[config.mk]
export PLATFORM = asap7
export DESIGN_NAME = board_state
export DESIGN_NICKNAME = d
export VERILOG_FILES = /design/src/rtl/board_state.sv
export SDC_FILE = /design/constraint.sdc
export NUM_CORES = 1
export LEC_CHECK = 0
export BUFFER_PORTS_ARGS = -buffer_cell BUFx2_ASAP7_75t_R
export CAP_MARGIN = 20
export CORE_MARGIN = 0.5
export CORE_UTILIZATION = 41
export CORNER = BC
export CTS_BUF_LIST = BUFx4_ASAP7_75t_R BUFx8_ASAP7_75t_R
export DETAILED_ROUTE_END_ITERATION = 8
export PLACE_DENSITY_LB_ADDON = 0.25
export SLEW_MARGIN = 10
export SYNTH_ARGS = -nofsm -noshare
export SYNTH_HDL_FRONTEND = slang
export SYNTH_SLANG_ARGS = --single-unit
[constraint.sdc]
# times in ps, capacitances in fF
create_clock -name clk -period 660 [get_ports clk]
set_input_delay 132 -clock clk [delete_from_list [all_inputs] [get_ports clk]]
set_output_delay 132 -clock clk [all_outputs]
set_load 1 [all_outputs]
[src/rtl/board_state.sv]
// rtl/board_state.sv - nine-cell board with per-player three-mark elimination and win detection
module board_state (
  input  logic       clk,
  input  logic       rst,
  input  logic [3:0] location,
  input  logic [1:0] mark,
  output logic [1:0] a0,
  output logic [1:0] a1,
  output logic [1:0] a2,
  output logic [1:0] a3,
  output logic [1:0] a4,
  output logic [1:0] a5,
  output logic [1:0] a6,
  output logic [1:0] a7,
  output logic [1:0] a8,
  output logic [1:0] gameend,
  output logic [3:0] fadeX,
  output logic [3:0] fadeO,
  output logic [1:0] countX,
  output logic [1:0] countO
);

  localparam logic [1:0] MARK_X   = 2'b10;
  localparam logic [1:0] MARK_O   = 2'b01;
  localparam logic [1:0] EMPTY    = 2'b00;
  localparam logic [3:0] LOC_NONE = 4'd9;

  // Board cells, index i holds cell i.
  logic [8:0][1:0] cell_q, cell_d;
  // Age queues, entry 0 is the oldest mark of that player.
  logic [2:0][3:0] qx_q, qx_d, qo_q, qo_d;
  logic [1:0]      cntx_q, cntx_d, cnto_q, cnto_d;
  logic [1:0]      gameend_q, gameend_d;
  logic [3:0]      prev_loc_q;
  logic [1:0]      prev_mark_q;

  logic is_player, in_range, is_new, target_empty, accept;

  // True when player p owns all three cells of any row, column or diagonal.
  function automatic logic has_line(input logic [8:0][1:0] b, input logic [1:0] p);
    has_line = (b[0] == p && b[1] == p && b[2] == p) ||
               (b[3] == p && b[4] == p && b[5] == p) ||
               (b[6] == p && b[7] == p && b[8] == p) ||
               (b[0] == p && b[3] == p && b[6] == p) ||
               (b[1] == p && b[4] == p && b[7] == p) ||
               (b[2] == p && b[5] == p && b[8] == p) ||
               (b[0] == p && b[4] == p && b[8] == p) ||
               (b[2] == p && b[4] == p && b[6] == p);
  endfunction

  // Move qualification: a fresh, in-range player move onto an empty cell while in play.
  always_comb begin
    is_player    = (mark == MARK_X) || (mark == MARK_O);
    in_range     = (location <= 4'd8);
    is_new       = ({location, mark} != {prev_loc_q, prev_mark_q});
    target_empty = 1'b0;
    for (int i = 0; i < 9; i++) begin
      if (location == 4'(i) && cell_q[i] == EMPTY) begin
        target_empty = 1'b1;
      end
    end
    accept = is_player && in_range && is_new && target_empty && (gameend_q == EMPTY);
  end

  // Next board and queue state: place the mark, evicting the mover's oldest when full.
  always_comb begin
    cell_d = cell_q;
    qx_d   = qx_q;
    qo_d   = qo_q;
    cntx_d = cntx_q;
    cnto_d = cnto_q;
    if (accept) begin
      if (mark == MARK_X) begin
        if (cntx_q == 2'd3) begin
          for (int i = 0; i < 9; i++) begin
            if (qx_q[0] == 4'(i)) begin
              cell_d[i] = EMPTY;
            end
          end
          qx_d = {location, qx_q[2], qx_q[1]};
        end else begin
          case (cntx_q)
            2'd0:    qx_d[0] = location;
            2'd1:    qx_d[1] = location;
            default: qx_d[2] = location;
          endcase
          cntx_d = cntx_q + 2'd1;
        end
      end else begin
        if (cnto_q == 2'd3) begin
          for (int i = 0; i < 9; i++) begin
            if (qo_q[0] == 4'(i)) begin
              cell_d[i] = EMPTY;
            end
          end
          qo_d = {location, qo_q[2], qo_q[1]};
        end else begin
          case (cnto_q)
            2'd0:    qo_d[0] = location;
            2'd1:    qo_d[1] = location;
            default: qo_d[2] = location;
          endcase
          cnto_d = cnto_q + 2'd1;
        end
      end
      // The evicted cell belongs to the mover and the target was empty, so they never collide.
      for (int i = 0; i < 9; i++) begin
        if (location == 4'(i)) begin
          cell_d[i] = mark;
        end
      end
    end
  end

  // Sticky winner, evaluated from the registered board; X wins a tie.
  always_comb begin
    gameend_d = gameend_q;
    if (gameend_q == EMPTY) begin
      if (has_line(cell_q, MARK_X)) begin
        gameend_d = MARK_X;
      end else if (has_line(cell_q, MARK_O)) begin
        gameend_d = MARK_O;
      end
    end
  end

  // State registers, cleared asynchronously.
  always_ff @(posedge clk or negedge rst) begin
    if (!rst) begin
      cell_q      <= '0;
      qx_q        <= {LOC_NONE, LOC_NONE, LOC_NONE};
      qo_q        <= {LOC_NONE, LOC_NONE, LOC_NONE};
      cntx_q      <= 2'd0;
      cnto_q      <= 2'd0;
      gameend_q   <= EMPTY;
      prev_loc_q  <= LOC_NONE;
      prev_mark_q <= EMPTY;
    end else begin
      cell_q      <= cell_d;
      qx_q        <= qx_d;
      qo_q        <= qo_d;
      cntx_q      <= cntx_d;
      cnto_q      <= cnto_d;
      gameend_q   <= gameend_d;
      prev_loc_q  <= location;
      prev_mark_q <= mark;
    end
  end

  assign a0      = cell_q[0];
  assign a1      = cell_q[1];
  assign a2      = cell_q[2];
  assign a3      = cell_q[3];
  assign a4      = cell_q[4];
  assign a5      = cell_q[5];
  assign a6      = cell_q[6];
  assign a7      = cell_q[7];
  assign a8      = cell_q[8];
  assign gameend = gameend_q;
  assign countX  = cntx_q;
  assign countO  = cnto_q;
  assign fadeX   = (cntx_q == 2'd3) ? qx_q[0] : LOC_NONE;
  assign fadeO   = (cnto_q == 2'd3) ? qo_q[0] : LOC_NONE;

endmodule

==> results of run 1 <==
-- cell usage in the layout, fill, tap and decap left out, types with 4 or more instances in the layout --
master,count
AND2x2,16
AO33x2,4
BUFx4,5
AO32x1,10
OR4x1,8
AND4x2,4
DFFASRHQNx1,54
AO21x2,10
INVx1,39
NAND3x2,6
XNOR2x2,5
NAND2x1,18
AO21x1,5
OR3x1,12
AO32x2,6
OA21x2,12
AND4x1,45
BUFx2,39
AND3x1,16
NAND2x2,9
INVx2,4
NOR2x1,4
AND5x1,5
TIEHIx1,54
AOI21x1,21
-- final timing paths --
kind,slack (ps),start,end
setup reg to reg,331,a5[1]$_DFFE_PN0P_,qx_q[9]$_DFFE_PN0P_
max in group asynchronous,458,rst,prev_loc_q[0]$_DFF_PN1_
hold reg to reg,39,qo_q[7]$_DFFE_PN1P_,qo_q[7]$_DFFE_PN1P_
setup / recovery,237,mark[0],qx_q[9]$_DFFE_PN0P_
min in group asynchronous,122,rst,countX[1]$_DFFE_PN0P_
hold / removal,39,qo_q[7]$_DFFE_PN1P_,qo_q[7]$_DFFE_PN1P_
-- metal layers --
layer	GRT usage (%)	vias up
M1	-	1360
M2	18.8	2049
M5	2.44	0
M4	2.10	36
M6	0	0
M3	17.8	197
M7	0	-
-- layout make-up --
cell class | count | area [um^2] | area share [%]
Tie cell | 54 | 2.36 | 4.19
Clock buffer | 5 | 0.510 | 0.906
Clock inverter | 3 | 0.233 | 0.414
Inverter | 43 | 1.95 | 3.47
Sequential cell | 54 | 20.5 | 36.4
Timing Repair Buffer | 39 | 2.84 | 5.05
Tap cell | 82 | 2.39 | 4.25
Multi-Input combinational cell | 229 | 25.5 | 45.4
-- power breakdown --
part	total, mW	leakage [nW]	switching, mW	internal, mW
sequential	0.212	6.25	0.0444	0.167
combinational	0.186	23.2	0.0905	0.0951
clock	0.0633	0.544	0.0423	0.0210
-- worst max-delay path: stages --
cell     delay [ps]
BUFx2            49
XNOR2x2          35
OR4x1            25
OA211x2          22
OA31x2           89
NAND3x2          53
AO21x2           23
-- cells by family after synthesis --
group	Yosys count	share of synthesized area, %
compound gates	70	15.7
simple gates	150	31.5
buf+inv	67	9.61
other cells	1	0.0858
xor+xnor	9	2.89
flops	54	40.2
==> out/qor_table.md, run 1 <==
| Quantity | Value |
| --- | --- |
| Flip-flop cell with the highest count after synthesis | DFFASRHQNx1 |
| Number of DRC violations after detailed-routing iteration 0 | 89 |
| Per-cell via count in the routed design | 7.16 |
| Average routed wire per standard cell | 1.99 um |
| Share of the core filled with cells in the final layout | 45.9% |
| Most area-consuming cells after synthesis | DFFASRHQNx1 (40%), AND4x1 (9.0%), AOI21x1 (4.8%), NAND3x2 (3.4%), INVx1 (3.3%) |
| I/O pin count | 40 |
| Post-route clock period utilization | 64.1% |
| Status | complete, no violations |
| Path type of the worst setup path | in -> reg |
| Final clock skew | 3.83 ps |
| Worst hold path cell count | 1 |
| Final hold slack | 39.4 ps |
| Highest Clock Rate | 2.36 GHz |
| Final setup slack of the worst path | 237 ps |
| Die Y-Extent | 12.1 um |
| Worst setup EP type | flip-flop |
| Area share of the leading cell type in the synthesized netlist | 40.2% |
| Antenna Cells | 0 |
| PostCTS Resize Cnt | 0 |
| Power density normalized to cell area | 8180 nW/um^2 |
| Class of the tightest hold or removal check | reg -> reg |
| Placeable core region | 123 um^2 |
| M4 Routed Length | 81 um |
| Unrepaired setup endpoints after global routing | no |
| Synth unique cells | 39 |
| Pin count of the biggest net entering global routing | 62 |
| CTS Buffer Depth | 2 |
| Max Cap Violations | 0 |
| Sink count of the clock tree | 54 |
| Most frequent cells after synthesis | DFFASRHQNx1 (54), AND4x1 (45), INVx1 (39), AOI21x1 (21), NAND2x1 (18) |
| Post-DP Area | 55.6 um^2 |
| Overflow after GRT | 0 |
| Max H-tree Level | 2 |
| Final total negative setup slack | 0 ps |
| Largest registers | qo_q: 12 flops, qx_q: 12 flops, prev_loc_q: 4 flops |
| CTS tree | done |
| Required time reported for the critical path endpoint | 692 ps |
| Number of failing hold endpoints at the final stage | 0 |
| Via count of the first global-routing pass | 3248 |
| Highest routed metal layer | M5 |
| Maximum fanout encountered on the critical timing path | 61 |
| WL M2 | 369 um |
| DP Wirelength | 734 um |
| Width of the die | 12.1 um |
| Clock period minus final worst setup slack | 423 ps |
| Number of buffers created by CTS | 5 |
| Measured slew at the worst slew-check pin | 238 ps |
| Post-Syn Area | 51.0 um^2 |
| Arrival time at the worst endpoint | 455 ps |
| Clock input transition at the sequential cells of the worst setup and hold paths | 23 ps |
| Fraction of final layout cells sized beyond drive strength 1 | 30.7% |
| Drt first pass iters | 4 |
| Proportion of register bits with asynchronous set or reset after synthesis | 100% |
| Gr usage total | 8.42% |
| Max-slew violation count | 0 |
| Critical Path Source Type | input pin |
| Worst-case headroom to the max-slew limit | 25.6% |
| Final weighted congestion in routability-driven placement | 0.531 |
| Insertion delay of the later-clocked pin in the worst-skew pair | 46 ps |
| Setup bufs post-CTS | 0 |
| P_leak | 30.0 nW |
| Final setup viols | 0 |
| Wire length on M3 | 533 um |
| Post-route antenna net violation count | 0 |
| Drt total wl | 1010 um |
| Nets | 434 |
| Die Footprint | 148 um^2 |
| Root buffer selected by CTS | BUFx4 |
| Std cell rows | 41 |
| Max IR drop VDD | 3050 uV |
| Wire length of the first global-routing pass | 1610 um |
| Total design power | 0.461 mW |
| Total number of yosys warnings | 1 |
| Number of buffers inserted by port buffering | 39 |
| Pre-CTS WS | 197 ps |
| Post-synthesis instance total | 351 |
| Starting density of the core | 41.6% |
| Proportion of synthesized chip area in sequential cells | 40.2% |
| Top-count cell post-synth | DFFASRHQNx1 |
| Synth area leader | DFFASRHQNx1 |
| FF+latch count, synth | 54 |
| Hold-fix buffer count after cts | 0 |
| Total via count in the routed design | 3642 |
| Filler instances | 681 |
| Final design instance area without fill | 56.3 um^2 |
| Post-Layout Cell Count | 509 |
| Post-synthesis average cell area | 0.145 um^2 |
| R2R cell count | 6 |
| Total DRC errors in the routed layout | 0 |
| Cell count after placement | 501 |
| Layout-stage area growth over the synthesis result | 10.5% |
No activity file was read; power rests on OpenSTA's default activity.
==> run 2, diff against run 1 <==
- ABC_AREA: unset -> 1
- clock period: 660 -> 425 ps (I/O delays scaled with it)
==> run 2 against run 1 <==
Net effect: critical path depth shrank 4; clock skew rose by 0.22 ps; non-clock buffer count rose by 6; synthesized cell count rose by 31%.
==> out/qor_table.md, run 2 <==
| Quantity | Value | vs previous |
| --- | --- | --- |
| Path type of the worst setup path | reg -> out | was in -> reg |
| Starting density of the core | 41.3% | was 41.6% |
| Int Pwr | 0.455 mW | was 0.284 mW |
| Max H-tree Level | 2 | unchanged |
| Highest Clock Rate | 3.27 GHz |  |
| Number of buffers created by CTS | 5 | unchanged |
| Synth area leader | DFFASRHQNx1 | unchanged |
| Hold path startpoint | gameend[0]$_DFFE_PN0P_ | was qo_q[7]$_DFFE_PN1P_ |
| Measured slew at the worst slew-check pin | 198 ps | was 238 ps |
| Pin count of the biggest net entering global routing | 55 | was 62 |
| Total DRC errors in the routed layout | 0 | unchanged |
| Clock input transition at the sequential cells of the worst setup and hold paths | 23 ps | about the same |
| Width of the die | 13.5 um | was 12.1 um |
| Final clock skew | 4.05 ps | was 3.83 ps |
| Final setup viols | 0 | unchanged |
| Post-route antenna net violation count | 0 | unchanged |
| Proportion of synthesized chip area in sequential cells | 32.1% | was 40.2% |
| Fraction of synthesized cell area in xor and xnor cells | 2.01% | was 2.89% |
| Filler instances | 811 | was 681 |
| Total via count in the routed design | 4189 | was 3642 |
| M4 Routed Length | 81 um | unchanged |
| CTS tree | done | unchanged |
| Average routed wire per standard cell | 1.91 um | was 1.99 um |
| Placeable core region | 154 um^2 | was 123 um^2 |
| Critical R2R Capture | a7[1]$_DFFE_PN0P_ | was qx_q[9]$_DFFE_PN0P_ |
| PostCTS Resize Cnt | 0 | unchanged |
| Total design power | 0.885 mW | was 0.461 mW |
| Arithmetic-cell share of the synthesized area counting full adders, half adders and majority gates | 0% | unchanged |
| Required time reported for the critical path endpoint | 340 ps | was 692 ps |
| Hold-fix buffer count after cts | 0 | unchanged |
| Area share of the leading cell type in the synthesized netlist | 32.1% | was 40.2% |
| Nets | 554 | was 434 |
| Power density normalized to cell area | 12500 nW/um^2 | was 8180 nW/um^2 |
| Fraction of the mapped netlist area in simple logic gates | 42.7% | was 31.5% |
| Post-synthesis average cell area | 0.139 um^2 | was 0.145 um^2 |
| Overflow after GRT | 0 | unchanged |
| Die Y-Extent | 13.5 um | was 12.1 um |
| Largest registers | qo_q: 12 flops, qx_q: 12 flops, prev_loc_q: 4 flops | unchanged |
| Post-Syn Area | 63.7 um^2 | was 51.0 um^2 |
| Sink count of the clock tree | 54 | unchanged |
| Flip-flop cell with the highest count after synthesis | DFFASRHQNx1 | unchanged |
| Critical Path Source Type | flip-flop | was input pin |
| Setup bufs post-CTS | 0 | unchanged |
| Number of buffers inserted by port buffering | 39 | unchanged |
| Class of the tightest hold or removal check | reg -> reg | unchanged |
| Proportion of register bits with asynchronous set or reset after synthesis | 100% | unchanged |
| Wire length of the first global-routing pass | 1980 um | was 1610 um |
| Clock period minus final worst setup slack | 306 ps |  |
| Final weighted congestion in routability-driven placement | 0.603 | was 0.531 |
| Total number of yosys warnings | 1 | unchanged |
| Arrival time at the worst endpoint | 221 ps | was 455 ps |
| Post-synthesis instance total | 459 | was 351 |
| Number of failing hold endpoints at the final stage | 0 | unchanged |
| WL M2 | 454 um | was 369 um |
| Sequential cell area | 20.5 um^2 | unchanged |
| Switching share of total power | 48.6% | was 38.5% |
| Most used cells in the layout excluding fill and tap cells | DFFASRHQNx1 (54), TIEHIx1 (54), NOR2x1 (51), NAND3x1 (51), OAI21x1 (49) | was DFFASRHQNx1 (54), TIEHIx1 (54), AND4x1 (45) |
| Post-route clock period utilization | 72.0% |  |
| R2R cell count | 7 | was 6 |
| Pre-CTS WS | 90.0 ps | was 197 ps |
| Synth unique cells | 27 | was 39 |
| Final setup slack of the worst path | 119 ps | was 237 ps |
| Wire length on M3 | 637 um | was 533 um |
| Drt total wl | 1220 um | was 1010 um |
| Clock power share | 10.7% | was 13.7% |
| Share of the core filled with cells in the final layout | 45.9% | about the same |
| Most area-consuming cells after synthesis | DFFASRHQNx1 (32%), NAND3x1 (13%), NAND2x2 (9.8%), OAI21x1 (9.0%), NOR2x1 (7.0%) | was DFFASRHQNx1 (40%), AND4x1 (9.0%), AOI21x1 (4.8%), NAND3x2 (3.4%), INVx1 (3.3%) |
| Number of DRC violations after detailed-routing iteration 0 | 79 | was 89 |
| Combinational family with the most area after synthesis | simple AND/OR/NAND/NOR gates | unchanged |
| Antenna Cells | 0 | unchanged |
| Drt first pass iters | 4 | unchanged |
| Power share of the sequential group | 32.9% | was 46.0% |
| P_leak | 36.5 nW | was 30.0 nW |
| Total area of multi-input combinational cells | 37.8 um^2 | was 25.5 um^2 |
| Synthesized-area fraction occupied by ao, oa, aoi and oai cells | 14.7% | was 15.7% |
| Worst setup path end | fadeX[3] | was qx_q[9]$_DFFE_PN0P_ |
| Maximum fanout encountered on the critical timing path | 18 | was 61 |
| Root buffer selected by CTS | BUFx4 | unchanged |
| I/O pin count | 40 | unchanged |
| Worst setup EP type | primary output | was flip-flop |
| Gr usage total | 8.83% | was 8.42% |
| Unrepaired setup endpoints after global routing | no | unchanged |
| Final total negative setup slack | 0 ps | unchanged |
| Max IR drop VDD | 2750 uV | was 3050 uV |
| Die Footprint | 181 um^2 | was 148 um^2 |
| Max-slew violation count | 0 | unchanged |
| Most frequent cells after synthesis | DFFASRHQNx1 (54), NAND3x1 (51), NOR2x1 (51), OAI21x1 (49), INVx1 (47) | was DFFASRHQNx1 (54), AND4x1 (45), INVx1 (39), AOI21x1 (21), NAND2x1 (18) |
| Worst setup startpoint | countX[0]$_DFFE_PN0P_ | was mark[0] |
| Top-count cell post-synth | DFFASRHQNx1 | unchanged |
| DP Wirelength | 965 um | was 734 um |
| FF+latch count, synth | 54 | unchanged |
| CTS Buffer Depth | 2 | unchanged |
| R2R Setup Slk | 175 ps | was 331 ps |
| Max Cap Violations | 0 | unchanged |
| Fraction of final layout cells sized beyond drive strength 1 | 28.2% | was 30.7% |
| Per-cell via count in the routed design | 6.56 | was 7.16 |
| Via count of the first global-routing pass | 3989 | was 3248 |
| Fraction of power consumed by combinational cells | 56.4% | was 40.3% |
| Switch Pwr | 0.430 mW | was 0.177 mW |
| Status | complete, no violations | unchanged |
| Layout-stage area growth over the synthesis result | 11.0% | was 10.5% |
| Std cell rows | 46 | was 41 |
| Insertion delay of the later-clocked pin in the worst-skew pair | 46 ps | about the same |
| Worst-case headroom to the max-slew limit | 38.3% | was 25.6% |
| R2R Path Start | countX[0]$_DFFE_PN0P_ | was a5[1]$_DFFE_PN0P_ |
-- run 2: cell types whose count changed after synthesis, moves of 16 or more --
cell,delta
NAND3x1,+51
OAI21x1,+49
NOR2x1,+47
AND4x1,-37
NAND2x2,+34
AOI21x1,-19
AO21x1,+16
-- run 2: kinds of logic (layout without fill, tap and decap cells) --
family	Yosys count	in the layout
simple gates	228	228
flops	54	54
xor+xnor	8	8
other cells	1	54
buf+inv	85	120
compound gates	83	83
-- run 2: per-layer routing --
metal  share of wire [%]  up-vias  GRT usage, %
M1                     -     1599             -
M2                    37     2375          19.1
M3                    52      170          18.3
M4                   6.6       45          2.03
M5                   4.1        0          3.50
M6                     0        0             0
M7                     0        -             0
-- run 2: cell type report --
class / count / share of cell area [%]
clock inverter: 3 / 0.268
timing repair buffer: 45 / 4.76
clock buffer: 5 / 0.722
sequential: 54 / 28.9
tie: 54 / 3.34
inverter: 67 / 4.70
tap: 92 / 3.79
multi-input combinational: 319 / 53.5
-- run 2: how the worst min path moves through the flow --
stage,endpoint,slack [ps],depth (start not counted)
2_1_floorplan,gameend[0]$_DFFE_PN0P_,39,1
3_3_place_gp,gameend[0]$_DFFE_PN0P_,41,1
3_5_place_dp,gameend[0]$_DFFE_PN0P_,41,1
4_1_cts,gameend[0]$_DFFE_PN0P_,42,1
5_1_grt,gameend[0]$_DFFE_PN0P_,44,1
6_report,gameend[0]$_DFFE_PN0P_,42,1
-- run 2: power groups by stage --
stage	logic, mW	registers (mW)	clock network [mW]
global route	0.525	0.295	0.102
detailed placement	0.501	0.297	0
CTS	0.503	0.291	0.0968
finish	0.499	0.291	0.0944
floorplan	0.428	0.291	0
global placement	0.498	0.296	0
-- run 2: critical path: stages (launching register included) --
cell and delay [ps]:
DFFASRHQNx1 60, NOR2x1 56, NAND2x1 35, BUFx2 20
-- run 2: through the flow --
step	hold WS (ps)	cells	cell area, um^2
after floorplan	39.3	512	66.0
after global placement	40.8	631	70.0
after detailed placement	41.3	631	70.0
after CTS	41.6	639	70.7
after global routing	43.8	639	70.7
final	41.6	639	70.7
==> run 3, diff against run 2 <==
- ABC_AREA: 1 -> 0
- clock period: 425 -> 310 ps (I/O delays scaled with it)
==> run 3 against run 2 <==
Net effect: non-clock buffer count increased by 2; register-to-register slack got worse by 120 ps; via count decreased by 11%; global-route usage increased by 0.15 points; final cell count decreased by 19%; flip-flop and latch count unchanged; power increased by 12%; die area decreased by 19%; sequential share of layout area increased by 6.8 points; critical path type is now reg -> reg; critical endpoint is now qx_q[11]$_DFFE_PN1P_; largest cell class unchanged.
==> out/qor_table.md, run 3 (synthesis gave the netlist of run 1 again) <==
| Quantity | Value | vs previous |
| --- | --- | --- |
| CP Cell Sequence | AND2x2, AND5x1, OR5x1, OA31x2, BUFx6f, NAND3x2, AO21x2 | was NOR2x1, NAND2x1, BUFx2 |
| PostCTS Resize Cnt | 0 | unchanged |
| Layout-stage area growth over the synthesis result | 12.4% | was 11.0% |
| Number of DRC violations after detailed-routing iteration 0 | 86 | was 79 |
| Max IR drop VDD | 6710 uV | was 2750 uV |
| Std cell rows | 41 | was 46 |
| Setup bufs post-CTS | 0 | unchanged |
| Post-route antenna net violation count | 0 | unchanged |
| Final design instance area without fill | 57.3 um^2 | was 70.7 um^2 |
| Final clock skew | 3.69 ps | was 4.05 ps |
| Clock period minus final worst setup slack | 252 ps |  |
| Largest registers | qo_q: 12 flops, qx_q: 12 flops, prev_loc_q: 4 flops | unchanged |
| Starting density of the core | 41.6% | was 41.3% |
| Wire length on M3 | 570 um | was 637 um |
| Gr usage total | 8.98% | was 8.83% |
| Unrepaired setup endpoints after global routing | no | unchanged |
| Die Y-Extent | 12.1 um | was 13.5 um |
| R2R Setup Slk | 58 ps | was 175 ps |
| Max-slew violation count | 0 | unchanged |
| Final weighted congestion in routability-driven placement | 0.560 | was 0.603 |
| Measured slew at the worst slew-check pin | 95.5 ps | was 198 ps |
| Overflow after GRT | 0 | unchanged |
| Power density normalized to cell area | 17300 nW/um^2 | was 12500 nW/um^2 |
| Pin count of the biggest net entering global routing | 55 | unchanged |
| WL M2 | 400 um | was 454 um |
| Required time reported for the critical path endpoint | 343 ps | was 340 ps |
| Die Footprint | 148 um^2 | was 181 um^2 |
| Maximum single-stage delay on the critical path | 57 ps | was 60 ps |
| Number of buffers and inverters on the critical path | 1 | unchanged |
| Drt first pass iters | 4 | unchanged |
| Arrival time at the worst endpoint | 285 ps | was 221 ps |
| Sink count of the clock tree | 54 | unchanged |
| CTS Buffer Depth | 2 | unchanged |
| Hold-fix buffer count after cts | 0 | unchanged |
| Worst setup EP type | flip-flop | was primary output |
| Library cell contributing the largest single delay on the critical path | DFFASRHQNx1 | unchanged |
| Final setup viols | 0 | unchanged |
| Insertion delay of the later-clocked pin in the worst-skew pair | 45 ps | was 46 ps |
| Drt total wl | 1070 um | was 1220 um |
| DP Wirelength | 788 um | was 965 um |
| Maximum fanout encountered on the critical timing path | 16 | was 18 |
| Post-DP Area | 56.5 um^2 | was 70.0 um^2 |
| M4 Routed Length | 80 um | was 81 um |
| Clock input transition at the sequential cells of the worst setup and hold paths | 23 ps | about the same |
| Critical Path Source Type | flip-flop | unchanged |
| Antenna Cells | 0 | unchanged |
| Max H-tree Level | 2 | unchanged |
| Number of buffers created by CTS | 5 | unchanged |
| Status | complete, no violations | unchanged |
| Final total negative setup slack | 0 ps | unchanged |
| Wire length of the first global-routing pass | 1730 um | was 1980 um |
| Total via count in the routed design | 3733 | was 4189 |
| R2R Path Start | a5[1]$_DFFE_PN0P_ | was countX[0]$_DFFE_PN0P_ |
| CTS tree | done | unchanged |
| Hold path startpoint | mark[1] | was gameend[0]$_DFFE_PN0P_ |
| Number of failing hold endpoints at the final stage | 0 | unchanged |
| Post-route clock period utilization | 81.2% |  |
| I/O pin count | 40 | unchanged |
| Width of the die | 12.1 um | was 13.5 um |
| Most used cells in the layout excluding fill and tap cells | DFFASRHQNx1 (54), TIEHIx1 (54), AND4x1 (45) | was DFFASRHQNx1 (54), TIEHIx1 (54), NOR2x1 (51), NAND3x1 (51), OAI21x1 (49) |
| Nets | 442 | was 554 |
| Max Cap Violations | 0 | unchanged |
| Via count of the first global-routing pass | 3500 | was 3989 |
| Filler instances | 658 | was 811 |
| P_leak | 31.0 nW | was 36.5 nW |
| Class of the tightest hold or removal check | in -> reg | was reg -> reg |
| Worst setup startpoint | a5[1]$_DFFE_PN0P_ | was countX[0]$_DFFE_PN0P_ |
| Gate family responsible for the most delay along the worst path | simple AND/OR/NAND/NOR gates | unchanged |
| Average routed wire per standard cell | 2.07 um | was 1.91 um |
| Per-cell via count in the routed design | 7.22 | was 6.56 |
| Number of buffers inserted by port buffering | 39 | unchanged |
| Total DRC errors in the routed layout | 0 | unchanged |
| Highest Clock Rate | 3.97 GHz |  |
| Placeable core region | 123 um^2 | was 154 um^2 |
| Worst-case headroom to the max-slew limit | 70.2% | was 38.3% |
| Fraction of final layout cells sized beyond drive strength 1 | 32.0% | was 28.2% |
| Path type of the worst setup path | reg -> reg | was reg -> out |
| Root buffer selected by CTS | BUFx4 | unchanged |
run 3: routing by layer:
layer	GRT usage (%)	vias to the layer above	share of wire [%]
M1	-	1380	-
M2	20.9	2108	37
M3	19.1	216	53
M4	1.86	29	7.5
M5	1.86	0	1.7
M6	0	0	0
M7	0	-	0
run 3: per-stage QoR:
stage / instances / hold slack [ps] / total power [mW] / util (%) / worst slack, ps
2_1_floorplan: 404 / 36.2 / 0.774 / - / 69.7
3_3_place_gp: 509 / 39.1 / 0.859 / 46.1 / 26.4
3_5_place_dp: 509 / 39.5 / 0.862 / 46.1 / 24.1
4_1_cts: 517 / 17.9 / 0.992 / 46.7 / 60.4
5_1_grt: 517 / 16.6 / 1.03 / 46.7 / 54.5
6_report: 517 / 19.1 / 0.991 / 46.7 / 58.4
run 3: final cells by class:
type / instances / area (um^2) / area share [%]
Multi-Input combinational cell: 229 / 25.5 / 44.6
Sequential cell: 54 / 20.5 / 35.8
Timing Repair Buffer: 47 / 3.78 / 6.60
Tap cell: 82 / 2.39 / 4.18
Tie cell: 54 / 2.36 / 4.13
Inverter: 43 / 1.95 / 3.41
Clock buffer: 5 / 0.510 / 0.891
Clock inverter: 3 / 0.248 / 0.433
run 3: power breakdown:
group	total [mW]	switching, mW	internal (mW)
clock network	0.135	0.0899	0.0455
logic	0.402	0.196	0.206
registers	0.453	0.0976	0.356
run 3: path summary, 6_finish.rpt:
| check | end | cells past startpoint |
|---|---|---|
| worst max-delay path | qx_q[11]$_DFFE_PN1P_ | 7 |
| worst min-delay path | prev_mark_q[1]$_DFF_PN0_ | 1 |
| worst max register to register | qx_q[11]$_DFFE_PN1P_ | 7 |
| worst min register to register | qo_q[6]$_DFFE_PN0P_ | 1 |
| max in group asynchronous | prev_loc_q[3]$_DFF_PN1_ | 2 |
| min in group asynchronous | countX[0]$_DFFE_PN0P_ | 2 |
